==> src/rtl/sl_preceptron_mem_arbiter.sv <==
// SRAM arbiter shared by a host port (single, acknowledged accesses) and the perceptron MAC,
// which may take an exclusive lock on the SRAM bus between mac_start and mac_done.
module sl_preceptron_mem_arbiter #(
    parameter int DATA_WIDTH     = 8,
    parameter int ADDR_WIDTH     = 16,
    parameter int WAIT_CNT_WIDTH = 8
) (
    input  logic                      clk,
    input  logic                      rst,
    input  logic                      host_req,
    input  logic                      host_wen,
    input  logic [ADDR_WIDTH-1:0]     host_addr,
    input  logic [DATA_WIDTH-1:0]     host_wdata,
    output logic                      host_ack,
    output logic [DATA_WIDTH-1:0]     host_rdata,
    output logic                      host_rvalid,
    input  logic                      mac_start,
    input  logic                      mac_done,
    input  logic                      mac_wen,
    input  logic                      mac_ren,
    input  logic [ADDR_WIDTH-1:0]     mac_addr,
    input  logic [DATA_WIDTH-1:0]     mac_wdata,
    output logic [DATA_WIDTH-1:0]     mac_rdata,
    output logic                      mem_wen,
    output logic                      mem_ren,
    output logic [ADDR_WIDTH-1:0]     mem_addr,
    output logic [DATA_WIDTH-1:0]     mem_wdata,
    input  logic [DATA_WIDTH-1:0]     mem_rdata,
    output logic                      lock,
    output logic                      proto_err,
    output logic [WAIT_CNT_WIDTH-1:0] host_wait_cnt
);

    typedef enum logic [2:0] {
        S_IDLE   = 3'd0,
        S_HOST   = 3'd1,
        S_RDWAIT = 3'd2,
        S_LOCK   = 3'd3,
        S_UNLOCK = 3'd4
    } state_t;

    state_t                    state_q, state_d;
    logic                      start_pend_q, start_pend_d;
    logic                      hold_wen_q, hold_wen_d;
    logic [ADDR_WIDTH-1:0]     hold_addr_q, hold_addr_d;
    logic [DATA_WIDTH-1:0]     hold_wdata_q, hold_wdata_d;
    logic [DATA_WIDTH-1:0]     host_rdata_q, host_rdata_d;
    logic                      host_rvalid_q, host_rvalid_d;
    logic                      proto_err_q, proto_err_d;
    logic [WAIT_CNT_WIDTH-1:0] wait_cnt_q, wait_cnt_d;
    logic                      ack_s;
    logic                      want_lock_s;

    // State and datapath registers.
    always_ff @(posedge clk or posedge rst) begin
        if (rst) begin
            state_q       <= S_IDLE;
            start_pend_q  <= 1'b0;
            hold_wen_q    <= 1'b0;
            hold_addr_q   <= '0;
            hold_wdata_q  <= '0;
            host_rdata_q  <= '0;
            host_rvalid_q <= 1'b0;
            proto_err_q   <= 1'b0;
            wait_cnt_q    <= '0;
        end else begin
            state_q       <= state_d;
            start_pend_q  <= start_pend_d;
            hold_wen_q    <= hold_wen_d;
            hold_addr_q   <= hold_addr_d;
            hold_wdata_q  <= hold_wdata_d;
            host_rdata_q  <= host_rdata_d;
            host_rvalid_q <= host_rvalid_d;
            proto_err_q   <= proto_err_d;
            wait_cnt_q    <= wait_cnt_d;
        end
    end

    // Next-state logic, SRAM bus steering and host bookkeeping.
    always_comb begin
        state_d       = state_q;
        start_pend_d  = start_pend_q;
        hold_wen_d    = hold_wen_q;
        hold_addr_d   = hold_addr_q;
        hold_wdata_d  = hold_wdata_q;
        host_rdata_d  = host_rdata_q;
        host_rvalid_d = 1'b0;
        proto_err_d   = proto_err_q;
        wait_cnt_d    = wait_cnt_q;
        ack_s         = 1'b0;
        mem_wen       = 1'b0;
        mem_ren       = 1'b0;
        mem_addr      = '0;
        mem_wdata     = '0;
        want_lock_s   = mac_start | start_pend_q;

        if (mac_start && (state_q != S_LOCK)) begin
            start_pend_d = 1'b1;
        end else begin
            start_pend_d = start_pend_d;
        end

        if ((mac_start && (state_q == S_LOCK)) || (mac_done && (state_q != S_LOCK))) begin
            proto_err_d = 1'b1;
        end else begin
            proto_err_d = proto_err_d;
        end

        case (state_q)
            S_IDLE: begin
                if (want_lock_s) begin
                    state_d = S_LOCK;
                end else if (host_req) begin
                    ack_s        = 1'b1;
                    hold_wen_d   = host_wen;
                    hold_addr_d  = host_addr;
                    hold_wdata_d = host_wdata;
                    state_d      = S_HOST;
                end else begin
                    state_d = S_IDLE;
                end
            end
            S_HOST: begin
                mem_wen   = hold_wen_q;
                mem_ren   = ~hold_wen_q;
                mem_addr  = hold_addr_q;
                mem_wdata = hold_wdata_q;
                // A pending lock is granted as soon as the host access has finished.
                if (!hold_wen_q) begin
                    state_d = S_RDWAIT;
                end else if (want_lock_s) begin
                    state_d = S_LOCK;
                end else begin
                    state_d = S_IDLE;
                end
            end
            S_RDWAIT: begin
                host_rdata_d  = mem_rdata;
                host_rvalid_d = 1'b1;
                if (want_lock_s) begin
                    state_d = S_LOCK;
                end else begin
                    state_d = S_IDLE;
                end
            end
            S_LOCK: begin
                mem_wen   = mac_wen;
                mem_ren   = mac_ren;
                mem_addr  = mac_addr;
                mem_wdata = mac_wdata;
                if (mac_done) begin
                    state_d = S_UNLOCK;
                end else begin
                    state_d = S_LOCK;
                end
            end
            S_UNLOCK: begin
                state_d = S_IDLE;
            end
            default: begin
                state_d = S_IDLE;
            end
        endcase

        if ((state_d == S_LOCK) && (state_q != S_LOCK)) begin
            start_pend_d = 1'b0;
        end else begin
            start_pend_d = start_pend_d;
        end

        if (!host_req || ack_s) begin
            wait_cnt_d = '0;
        end else if (wait_cnt_q != {WAIT_CNT_WIDTH{1'b1}}) begin
            wait_cnt_d = wait_cnt_q + WAIT_CNT_WIDTH'(1);
        end else begin
            wait_cnt_d = wait_cnt_q;
        end
    end

    // host_ack is combinational, so it must be gated to stay low while reset is held.
    assign host_ack      = ack_s & ~rst;
    assign host_rdata    = host_rdata_q;
    assign host_rvalid   = host_rvalid_q;
    assign lock          = (state_q == S_LOCK);
    assign mac_rdata     = lock ? mem_rdata : '0;
    assign proto_err     = proto_err_q;
    assign host_wait_cnt = wait_cnt_q;

endmodule

==> config.mk <==
export PLATFORM = ihp-sg13g2
export DESIGN_NAME = sl_preceptron_mem_arbiter
export DESIGN_NICKNAME = d
export VERILOG_FILES = /design/src/rtl/sl_preceptron_mem_arbiter.sv
export SDC_FILE = /design/constraint.sdc
export NUM_CORES = 1
export LEC_CHECK = 0
export CORE_MARGIN = 24
export CORE_UTILIZATION = 31
export DETAILED_ROUTE_END_ITERATION = 8
export DONT_BUFFER_PORTS = 1
export PLACE_DENSITY_LB_ADDON = 0.1
export SLEW_MARGIN = 40
export SYNTH_ARGS = -nofsm -noshare
export SYNTH_HDL_FRONTEND = slang
export SYNTH_SLANG_ARGS = --single-unit
==> constraint.sdc <==
create_clock -name clk -period 3.6 [get_ports clk]
set_input_delay 0.54 -clock clk [delete_from_list [all_inputs] [get_ports clk]]
set_output_delay 0.54 -clock clk [all_outputs]
set_load 0.01 [all_outputs]
==> impl_metrics.py, run 1 <==
metrics = {
    "clocking": {
        "cts_htree_levels": 3,
        "cts_buffers": 9,
        "cts.repair.resized": 0,
        "cts_setup_buffers": 0,
        "path_clk_slew_ns": 0.05,
        "cts_tree": "done",
        "clk_path_buf_depth": 2,
        "cts-root-buf": "buf_4",
        "ctsHoldBuffers": 0,
        "clock_latency_ns": 0.23,
        "cts_sinks": 47,
    },
    "grt": {
        "grt_max_degree": 9,
        "grt_pass1_wl_um": 14640,
        "track_usage": 0.04915,
        "grt_pass1_vias": 1825,
        "antenna_found_initial": 0,
        "overflow": 0,
    },
    "worst_setup_path": {
        "slowest_stage": "nand3b_1",
        "worst_setup_path_start_kind": "register",
        "crit_chain": "nand3b_1 -> buf_1 -> buf_1 -> nor2_1 -> a21o_1",
        "cp_top_family": "simple AND/OR/NAND/NOR gates",
        "r2r-end": "hold_addr_q[13]",
        "r2r_start": "state_q[0]",
        "cp.required_ns": 3.06,
        "crit_path_end_kind": "primary output",
        "rrSetupSlack_ns": 2.42,
        "path_class": "reg2out",
        "crit_fanout": 8,
        "path_buf_inv": 2,
        "crit_path_frequent_cell": "buf_1",
        "slowest_delay_ns": 0.33,
        "rr_worst_depth": 4,
        "arrival_ns": 1.41,
    },
    "sta": {
        "rsz0062_at_grt": "false",
        "post-route-period-util": 0.5423,
        "setup_viol": 0,
        "maxSlewHeadroom": 0.8688,
        "drv_fanout": 0,
        "layout_min_cycle_time_ns": 1.952,
        "slew_violations": 0,
        "fin_tns_setup_ns": 0,
        "max_freq_mhz": 512.2,
        "worstMarginPinSlew_ns": 0.3291,
        "whs_ns": 0.3119,
        "final_hold_viol_count": 0,
        "fin_skew_ns": 0.006879,
    },
    "placement": {
        "portBuffers": 0,
        "hpwl_um": 8186,
        "place_congestion": 0.5539,
    },
    "yosys": {
        "synth.distinct_cells": 28,
        "synth_compound_area_frac": 0.1055,
        "synth_xor_xnor_area_share": 0,
        "synth_comb_area_leader": "simple AND/OR/NAND/NOR gates",
        "syn_area_per_cell_um2": 18.50,
        "ys_warn_count": 1,
        "ys_seq_area_frac": 0.5207,
        "synth.area.mux_share": 0.1420,
        "syn_area_um2": 4422,
        "synth_fp_nets": 303,
        "synth-simple-area-share": 0.1436,
        "synth_seq_cells": 47,
        "syn_inst": 239,
    },
    "finish": {
        "layout_commonest_cell": "dfrbpq_1",
        "mostFrequentLayoutCells": "dfrbpq_1, inv_1, nor2_1, mux2_1, a21o_1",
        "multi_input_area_um2": 1729,
        "antenna_cells": 0,
        "utilization": 0.3333,
        "syn_to_final_growth_pct": 1.764,
        "area.sequential_um2": 2302,
        "n_fill_cell": 895,
        "fin_nets": 320,
        "drive_gt1_frac": 0.07059,
    },
    "floorplanning": {
        "ios": 118,
        "dieArea_um2": 28030,
        "num_tap_cells": 0,
        "initial_core_util": 0.3276,
        "rows": 30,
        "die_w_um": 167.4,
        "die_height_um": 167.4,
        "coreArea_um2": 13500,
    },
    "power": {
        "p_leak_nw": 577.6,
        "p_sw_frac": 0.2610,
        "p_total_w": 0.001793,
        "power_switching_w": 0.0004680,
        "clkPwrFrac": 0.118,
        "irDropWorstVdd_mv": 2.003,
        "pwr-share-seq": 0.611,
        "p_int_w": 0.001324,
        "comb_power_share": 0.271,
        "p_per_area_nw_per_um2": 398.4,
    },
    "hold_path": {
        "min-delay-start": "start_pend_q",
        "hold_end": "start_pend_q",
        "whs_path_depth": 2,
        "hp-class": "reg2reg",
    },
    "routing": {
        "drc": 0,
        "metal2Wirelength_um": 4762,
        "maxUsedRoutingLayer": "Metal4",
        "detail_route.wl_per_cell_um": 39.51,
        "dr.pass1.iters": 4,
        "vias_per_cell": 6.227,
        "vias": 1588,
        "wirelength_um": 10080,
        "wl_metal3_um": 5262,
        "metal4_length_um": 51,
        "drtAntennaViolNets": 0,
        "drtIter0Drc": 48,
    },
    "flow_run": {
        "max_cap_viol_count": 0,
    },
    "run_status": {
        "status": "finished, final reports clean",
    },
}
==> per-layer routing <==
metal,track usage,up-vias
Metal2,0.1079,727
Metal4,0,0
Metal1,-,855
Metal5,0,-
Metal3,0.09016,6
==> cells in the mapped netlist (all sizes together) <==
| library cell | count | area share |
|---|---|---|
| mux2 | 34 | 0.14 |
| nor4 | 2 | 0.0074 |
| nand2b | 4 | 0.0094 |
| buf | 12 | 0.043 |
| nand4 | 2 | 0.0049 |
| or2 | 1 | 0.0021 |
| dfrbpq | 47 | 0.52 |
| nand3 | 3 | 0.0062 |
| inv | 37 | 0.046 |
| nor3 | 7 | 0.014 |
| and4 | 1 | 0.0033 |
| a21oi | 8 | 0.016 |
| nand3b | 3 | 0.0086 |
| nand2 | 1 | 0.0016 |
| a221oi | 2 | 0.0066 |
| and3 | 3 | 0.0086 |
| or3 | 1 | 0.0029 |
| and2 | 11 | 0.023 |
| o21ai | 1 | 0.0021 |
| nor2 | 31 | 0.052 |
| a21o | 28 | 0.080 |
==> power groups by stage <==
stage / registers [W] / clock network (W) / logic (W)
finish: 0.00110 / 0.000212 / 0.000486
global placement: 0.00111 / 0 / 0.000497
detailed placement: 0.00110 / 0 / 0.000507
floorplan: 0.00107 / 0 / 0.000414
CTS: 0.00110 / 0.000224 / 0.000504
global route: 0.00112 / 0.000246 / 0.000548
==> through the flow <==
| step | std cells | setup WS, ns | instance area [um2] |
|---|---|---|---|
| 4_1_cts | 255 | 1.587 | 4500 |
| 3_5_place_dp | 245 | 1.861 | 4364 |
| 2_1_floorplan | 239 | 2.031 | 4422 |
| 5_1_grt | 255 | 1.445 | 4500 |
| 3_3_place_gp | 245 | 1.895 | 4364 |
| 6_report | 255 | 1.648 | 4500 |
==> flip-flops by register name, indices dropped and copies added, names as in the netlist <==
signal and flops:
hold_addr_q 16, hold_wdata_q 8, hold_wen_q 1, host_rdata 8, host_rvalid 1, host_wait_cnt 8
proto_err 1, start_pend_q 1, state_q 3
==> kinds of logic (layout without fill, tap and decap cells) <==
| logic type | Yosys count | in the layout |
|---|---|---|
| compound gates | 39 | 39 |
| buf+inv | 49 | 65 |
| flops | 47 | 47 |
| mux | 34 | 34 |
| simple gates | 70 | 70 |
==> worst max path at each step <==
stage               startpoint        endpoint  slack, ns  depth (start not counted)
global placement    state_q[1]     mem_addr[6]       1.89                          5
global route        state_q[0]    mem_wdata[6]       1.45                          5
floorplan                  rst  hold_addr_q[0]       2.03                          1
detailed placement  state_q[1]     mem_addr[2]       1.86                          5
finish              state_q[1]     mem_addr[2]       1.65                          5
CTS                 state_q[0]     mem_addr[2]       1.59                          5
==> cell type report <==
| cell class | instances | area share |
|---|---|---|
| flip-flops and latches | 47 | 0.5117 |
| clock inverters | 1 | 0.001210 |
| repair buffers | 18 | 0.02903 |
| inverters | 37 | 0.04476 |
| multi-input cells | 143 | 0.3843 |
| clock buffers | 9 | 0.02903 |
==> worst min-delay path, stage by stage (launching register included) <==
cell and delay (ns):
dfrbpq_1 0.20, a21oi_1 0.05, nor2_1 0.03
No activity file was read; power rests on OpenSTA's default activity.
==> run 2, diff against run 1 <==
Clock period 3.6 ns to 1.6 ns, I/O delays scaled along.
==> impl_metrics.py, run 2 (synthesized netlist as in run 1, its figures left out) <==
metrics = {
    "run_status": {
        "status": "finished, final reports clean",
    },
    "grt": {
        "overflow": 0,
        "track_usage": 0.04794,
        "grt_max_degree": 9,
        "antenna_found_initial": 0,
        "grt_pass1_vias": 1789,
        "grt_pass1_wl_um": 14260,
    },
    "sta": {
        "fin_skew_ns": 0.003845,
        "slew_violations": 0,
        "rsz0062_at_grt": "false",
        "worstMarginPinSlew_ns": 0.2482,
        "setup_viol": 0,
        "drv_fanout": 0,
        "maxSlewHeadroom": 0.9010,
        "layout_min_cycle_time_ns": 1.418,
        "max_freq_mhz": 705.2,
        "post-route-period-util": 0.8863,
        "fin_tns_setup_ns": 0,
        "worst_slack_ns": 0.1819,
        "final_hold_viol_count": 0,
    },
    "placement": {
        "hpwl_um": 8303,
        "dpl_cell_area_um2": 4389,
        "portBuffers": 0,
        "place_inst": 248,
        "place_congestion": 0.5580,
        "post-place-ws_ns": 0.3480,
    },
    "routing": {
        "metal2Wirelength_um": 4595,
        "drtAntennaViolNets": 0,
        "detail_route.wl_per_cell_um": 38.37,
        "drtIter0Drc": 56,
        "drc": 0,
        "metal4_length_um": 53,
        "vias": 1597,
        "wirelength_um": 9975,
        "vias_per_cell": 6.142,
        "dr.pass1.iters": 4,
        "wl_metal3_um": 5326,
    },
    "flow_run": {
        "max_cap_viol_count": 0,
    },
    "clocking": {
        "cts.repair.resized": 0,
        "cts-root-buf": "buf_4",
        "clock_latency_ns": 0.23,
        "clk_path_buf_depth": 2,
        "cts_tree": "done",
        "path_clk_slew_ns": 0.05,
        "cts_htree_levels": 3,
        "cts_sinks": 47,
        "cts_buffers": 9,
    },
    "hold_path": {
        "hp-class": "in2reg",
        "whs_path_depth": 1,
    },
    "finish": {
        "antenna_cells": 0,
        "n_fill_cell": 894,
        "utilization": 0.3363,
        "layout_commonest_cell": "dfrbpq_1",
        "regMostFlops": "hold_addr_q",
        "multi_input_area_um2": 1729,
        "syn_to_final_growth_pct": 2.667,
        "drive_gt1_frac": 0.07692,
        "fin_nets": 325,
        "mostFrequentLayoutCells": "dfrbpq_1, inv_1, nor2_1, mux2_1, a21o_1",
        "largest_reg_flops": 16,
        "area.sequential_um2": 2302,
        "final_cell_count_no_fill": 260,
        "fin_area_um2": 4540,
    },
    "worst_setup_path": {
        "arrival_ns": 1.18,
        "crit_path_end_kind": "primary output",
        "worst_setup_path_start_kind": "register",
        "crit_fanout": 8,
        "cp.required_ns": 1.36,
        "rr_worst_depth": 4,
        "path_class": "reg2out",
    },
    "floorplanning": {
        "die_w_um": 167.4,
        "rows": 30,
        "num_tap_cells": 0,
        "die_height_um": 167.4,
        "dieArea_um2": 28030,
        "ios": 118,
        "coreArea_um2": 13500,
        "initial_core_util": 0.3276,
    },
    "power": {
        "irDropWorstVdd_mv": 5.937,
        "p_per_area_nw_per_um2": 891.4,
        "p_leak_nw": 574.3,
    },
}
==> run 2: changes by cell type in the layout (fill, tap and decap cells not counted) <==
| cell | previous run | this run |
|---|---|---|
| buf_2 | 0 | 2 |
| buf_1 | 18 | 21 |
==> run 2: cell type report <==
cell class	instances	area share
flip-flops and latches	47	0.5072
multi-input cells	143	0.3809
inverters	37	0.04436
repair buffers	23	0.03757
clock buffers	9	0.02878
clock inverters	1	0.001199
==> run 2: path summary, 6_finish.rpt <==
| check | start | slack, ns | endpoint |
|---|---|---|---|
| min reg2reg | start_pend_q | 0.32 | start_pend_q |
| min in group asynchronous | rst | 0.27 | state_q[0] |
| max | state_q[1] | 0.18 | mem_addr[2] |
| max in group asynchronous | rst | 0.87 | hold_wdata_q[3] |
| min | mac_done | 0.09 | state_q[2] |
| max reg2reg | state_q[0] | 0.47 | hold_addr_q[3] |
==> run 2: critical path, cell delays in order, from the launching register on <==
cell and delay, ns:
dfrbpq_1 0.26, nand3b_1 0.15, buf_1 0.18, buf_1 0.16, nor2_1 0.08, a21o_1 0.12
==> run 2: metal layers <==
metal / part of all wire / track usage / vias to the layer above
Metal4: 0.0053 / 0 / 0
Metal3: 0.53 / 0.09139 / 12
Metal5: 0 / 0 / -
Metal1: - / - / 869
Metal2: 0.46 / 0.1008 / 716
==> run 2: through the flow <==
step           power, W  hold slack (ns)
3_5_place_dp   0.003640           0.3110
5_1_grt        0.004311          0.07158
4_1_cts        0.004113          0.08063
3_3_place_gp   0.003636           0.3036
2_1_floorplan  0.003342           0.2821
6_report       0.004047          0.09395
==> run 2: timing repair <==
action	CTS	global route
setup buffers	0	2
hold buffers	0	0
endpoints found under the setup margin	0	8
==> run 2: power by group <==
group / internal, W / switching, W
clock: 0.000209 / 0.000257
sequential: 0.00223 / 0.000238
combinational: 0.000553 / 0.000559
==> run 3, diff against run 2 <==
Clock period 1.6 ns to 1.78 ns, I/O delays scaled along.
==> impl_metrics.py, run 3 (synthesized netlist as in run 1, its figures left out) <==
metrics = {
    "finish": {
        "drive_gt1_frac": 0.06977,
        "final_cell_count_no_fill": 258,
        "largest_reg_flops": 16,
        "n_fill_cell": 878,
        "syn_to_final_growth_pct": 2.257,
        "layout_commonest_cell": "dfrbpq_1",
        "regMostFlops": "hold_addr_q",
        "fin_nets": 323,
        "antenna_cells": 0,
        "utilization": 0.3349,
        "mostFrequentLayoutCells": "dfrbpq_1, inv_1, nor2_1, mux2_1, a21o_1",
    },
    "clocking": {
        "cts-root-buf": "buf_4",
        "cts.repair.resized": 0,
        "cts_htree_levels": 3,
        "ctsHoldBuffers": 0,
        "path_clk_slew_ns": 0.05,
        "cts_tree": "done",
        "clk_path_buf_depth": 2,
        "clock_latency_ns": 0.23,
        "cts_setup_buffers": 0,
        "cts_sinks": 47,
        "cts_buffers": 9,
    },
    "routing": {
        "drtIter0Drc": 52,
        "dr.pass1.iters": 4,
        "drc": 0,
        "detail_route.wl_per_cell_um": 39.07,
        "vias_per_cell": 6.202,
        "vias": 1600,
        "drtAntennaViolNets": 0,
        "wirelength_um": 10080,
    },
    "worst_setup_path": {
        "cp-endpoint": "mem_addr[2]",
        "path_class": "reg2out",
        "r2r_start": "state_q[0]",
        "startpoint": "state_q[0]",
        "rrSetupSlack_ns": 0.58,
        "crit_fanout": 8,
        "r2r-end": "hold_wdata_q[7]",
        "arrival_ns": 1.26,
        "worst_setup_path_start_kind": "register",
        "crit_path_end_kind": "primary output",
        "rr_worst_depth": 4,
        "cp.required_ns": 1.51,
    },
    "grt": {
        "overflow": 0,
        "grt_pass1_wl_um": 14810,
        "track_usage": 0.04929,
        "grt_max_degree": 9,
        "grt_pass1_vias": 1880,
        "antenna_found_initial": 0,
    },
    "floorplanning": {
        "coreArea_um2": 13500,
        "initial_core_util": 0.3276,
        "dieArea_um2": 28030,
        "die_w_um": 167.4,
        "ios": 118,
        "num_tap_cells": 0,
        "die_height_um": 167.4,
        "rows": 30,
    },
    "sta": {
        "fin_tns_setup_ns": 0,
        "worstMarginPinSlew_ns": 0.3694,
        "final_hold_viol_count": 0,
        "layout_min_cycle_time_ns": 1.524,
        "max_freq_mhz": 656.3,
        "fin_skew_ns": 0.003140,
        "drv_fanout": 0,
        "slew_violations": 0,
        "rsz0062_at_grt": "false",
        "post-route-period-util": 0.8561,
        "whs_ns": 0.1210,
        "maxSlewHeadroom": 0.8527,
        "setup_viol": 0,
    },
    "run_status": {
        "status": "finished, final reports clean",
    },
    "placement": {
        "hpwl_um": 8230,
        "place_congestion": 0.5485,
        "place_inst": 248,
        "portBuffers": 0,
    },
    "power": {
        "irDropWorstVdd_mv": 4.327,
        "p_total_w": 0.003630,
        "p_per_area_nw_per_um2": 802.9,
        "p_leak_nw": 578.7,
    },
    "hold_path": {
        "hp-class": "in2reg",
    },
    "flow_run": {
        "max_cap_viol_count": 0,
    },
}
[run 3: cell type report]
class,count,area (um2),share of cell area
clock buffers,9,130.6,0.02889
clock inverters,1,5.443,0.001204
inverters,37,201.4,0.04454
multi-input cells,143,1729,0.3824
flip-flops and latches,47,2302,0.5092
repair buffers,21,152.4,0.03371
[run 3: how the worst min path moves through the flow]
| stage | from | endpoint | depth (start not counted) |
|---|---|---|---|
| after global placement | start_pend_q | start_pend_q | 2 |
| after detailed placement | start_pend_q | start_pend_q | 2 |
| after CTS | mac_done | state_q[2] | 1 |
| final | mac_done | state_q[2] | 1 |
| after floorplan | start_pend_q | start_pend_q | 2 |
| after global routing | mac_done | state_q[2] | 1 |
[run 3: power breakdown]
group          internal [W]  switching (W)
logic              0.000491       0.000503
clock network      0.000188       0.000233
registers           0.00200       0.000210
total               0.00268       0.000947
[run 3: stage by stage]
stage          instance area (um2)  setup slack [ns]
6_report                      4521            0.2562
5_1_grt                       4521            0.1057
4_1_cts                       4521            0.2295
3_5_place_dp                  4385            0.5001
3_3_place_gp                  4385            0.5263
2_1_floorplan                 4422            0.4840
[run 3: layer usage]
layer | share of wire | vias up | routed length, um | GRT usage
Metal2 | 0.47 | 731 | 4773 | 0.1074
Metal3 | 0.52 | 6 | 5242 | 0.09102
Metal5 | 0 | - | 0 | 0
Metal4 | 0.0063 | 0 | 63 | 0
Metal1 | - | 863 | - | -
[run 3: critical path, stage by stage (launching register included)]
cell and delay, ns:
dfrbpq_1 0.26, nand2b_1 0.12, nor2_2 0.08, buf_1 0.18, buf_1 0.20, a21o_1 0.19
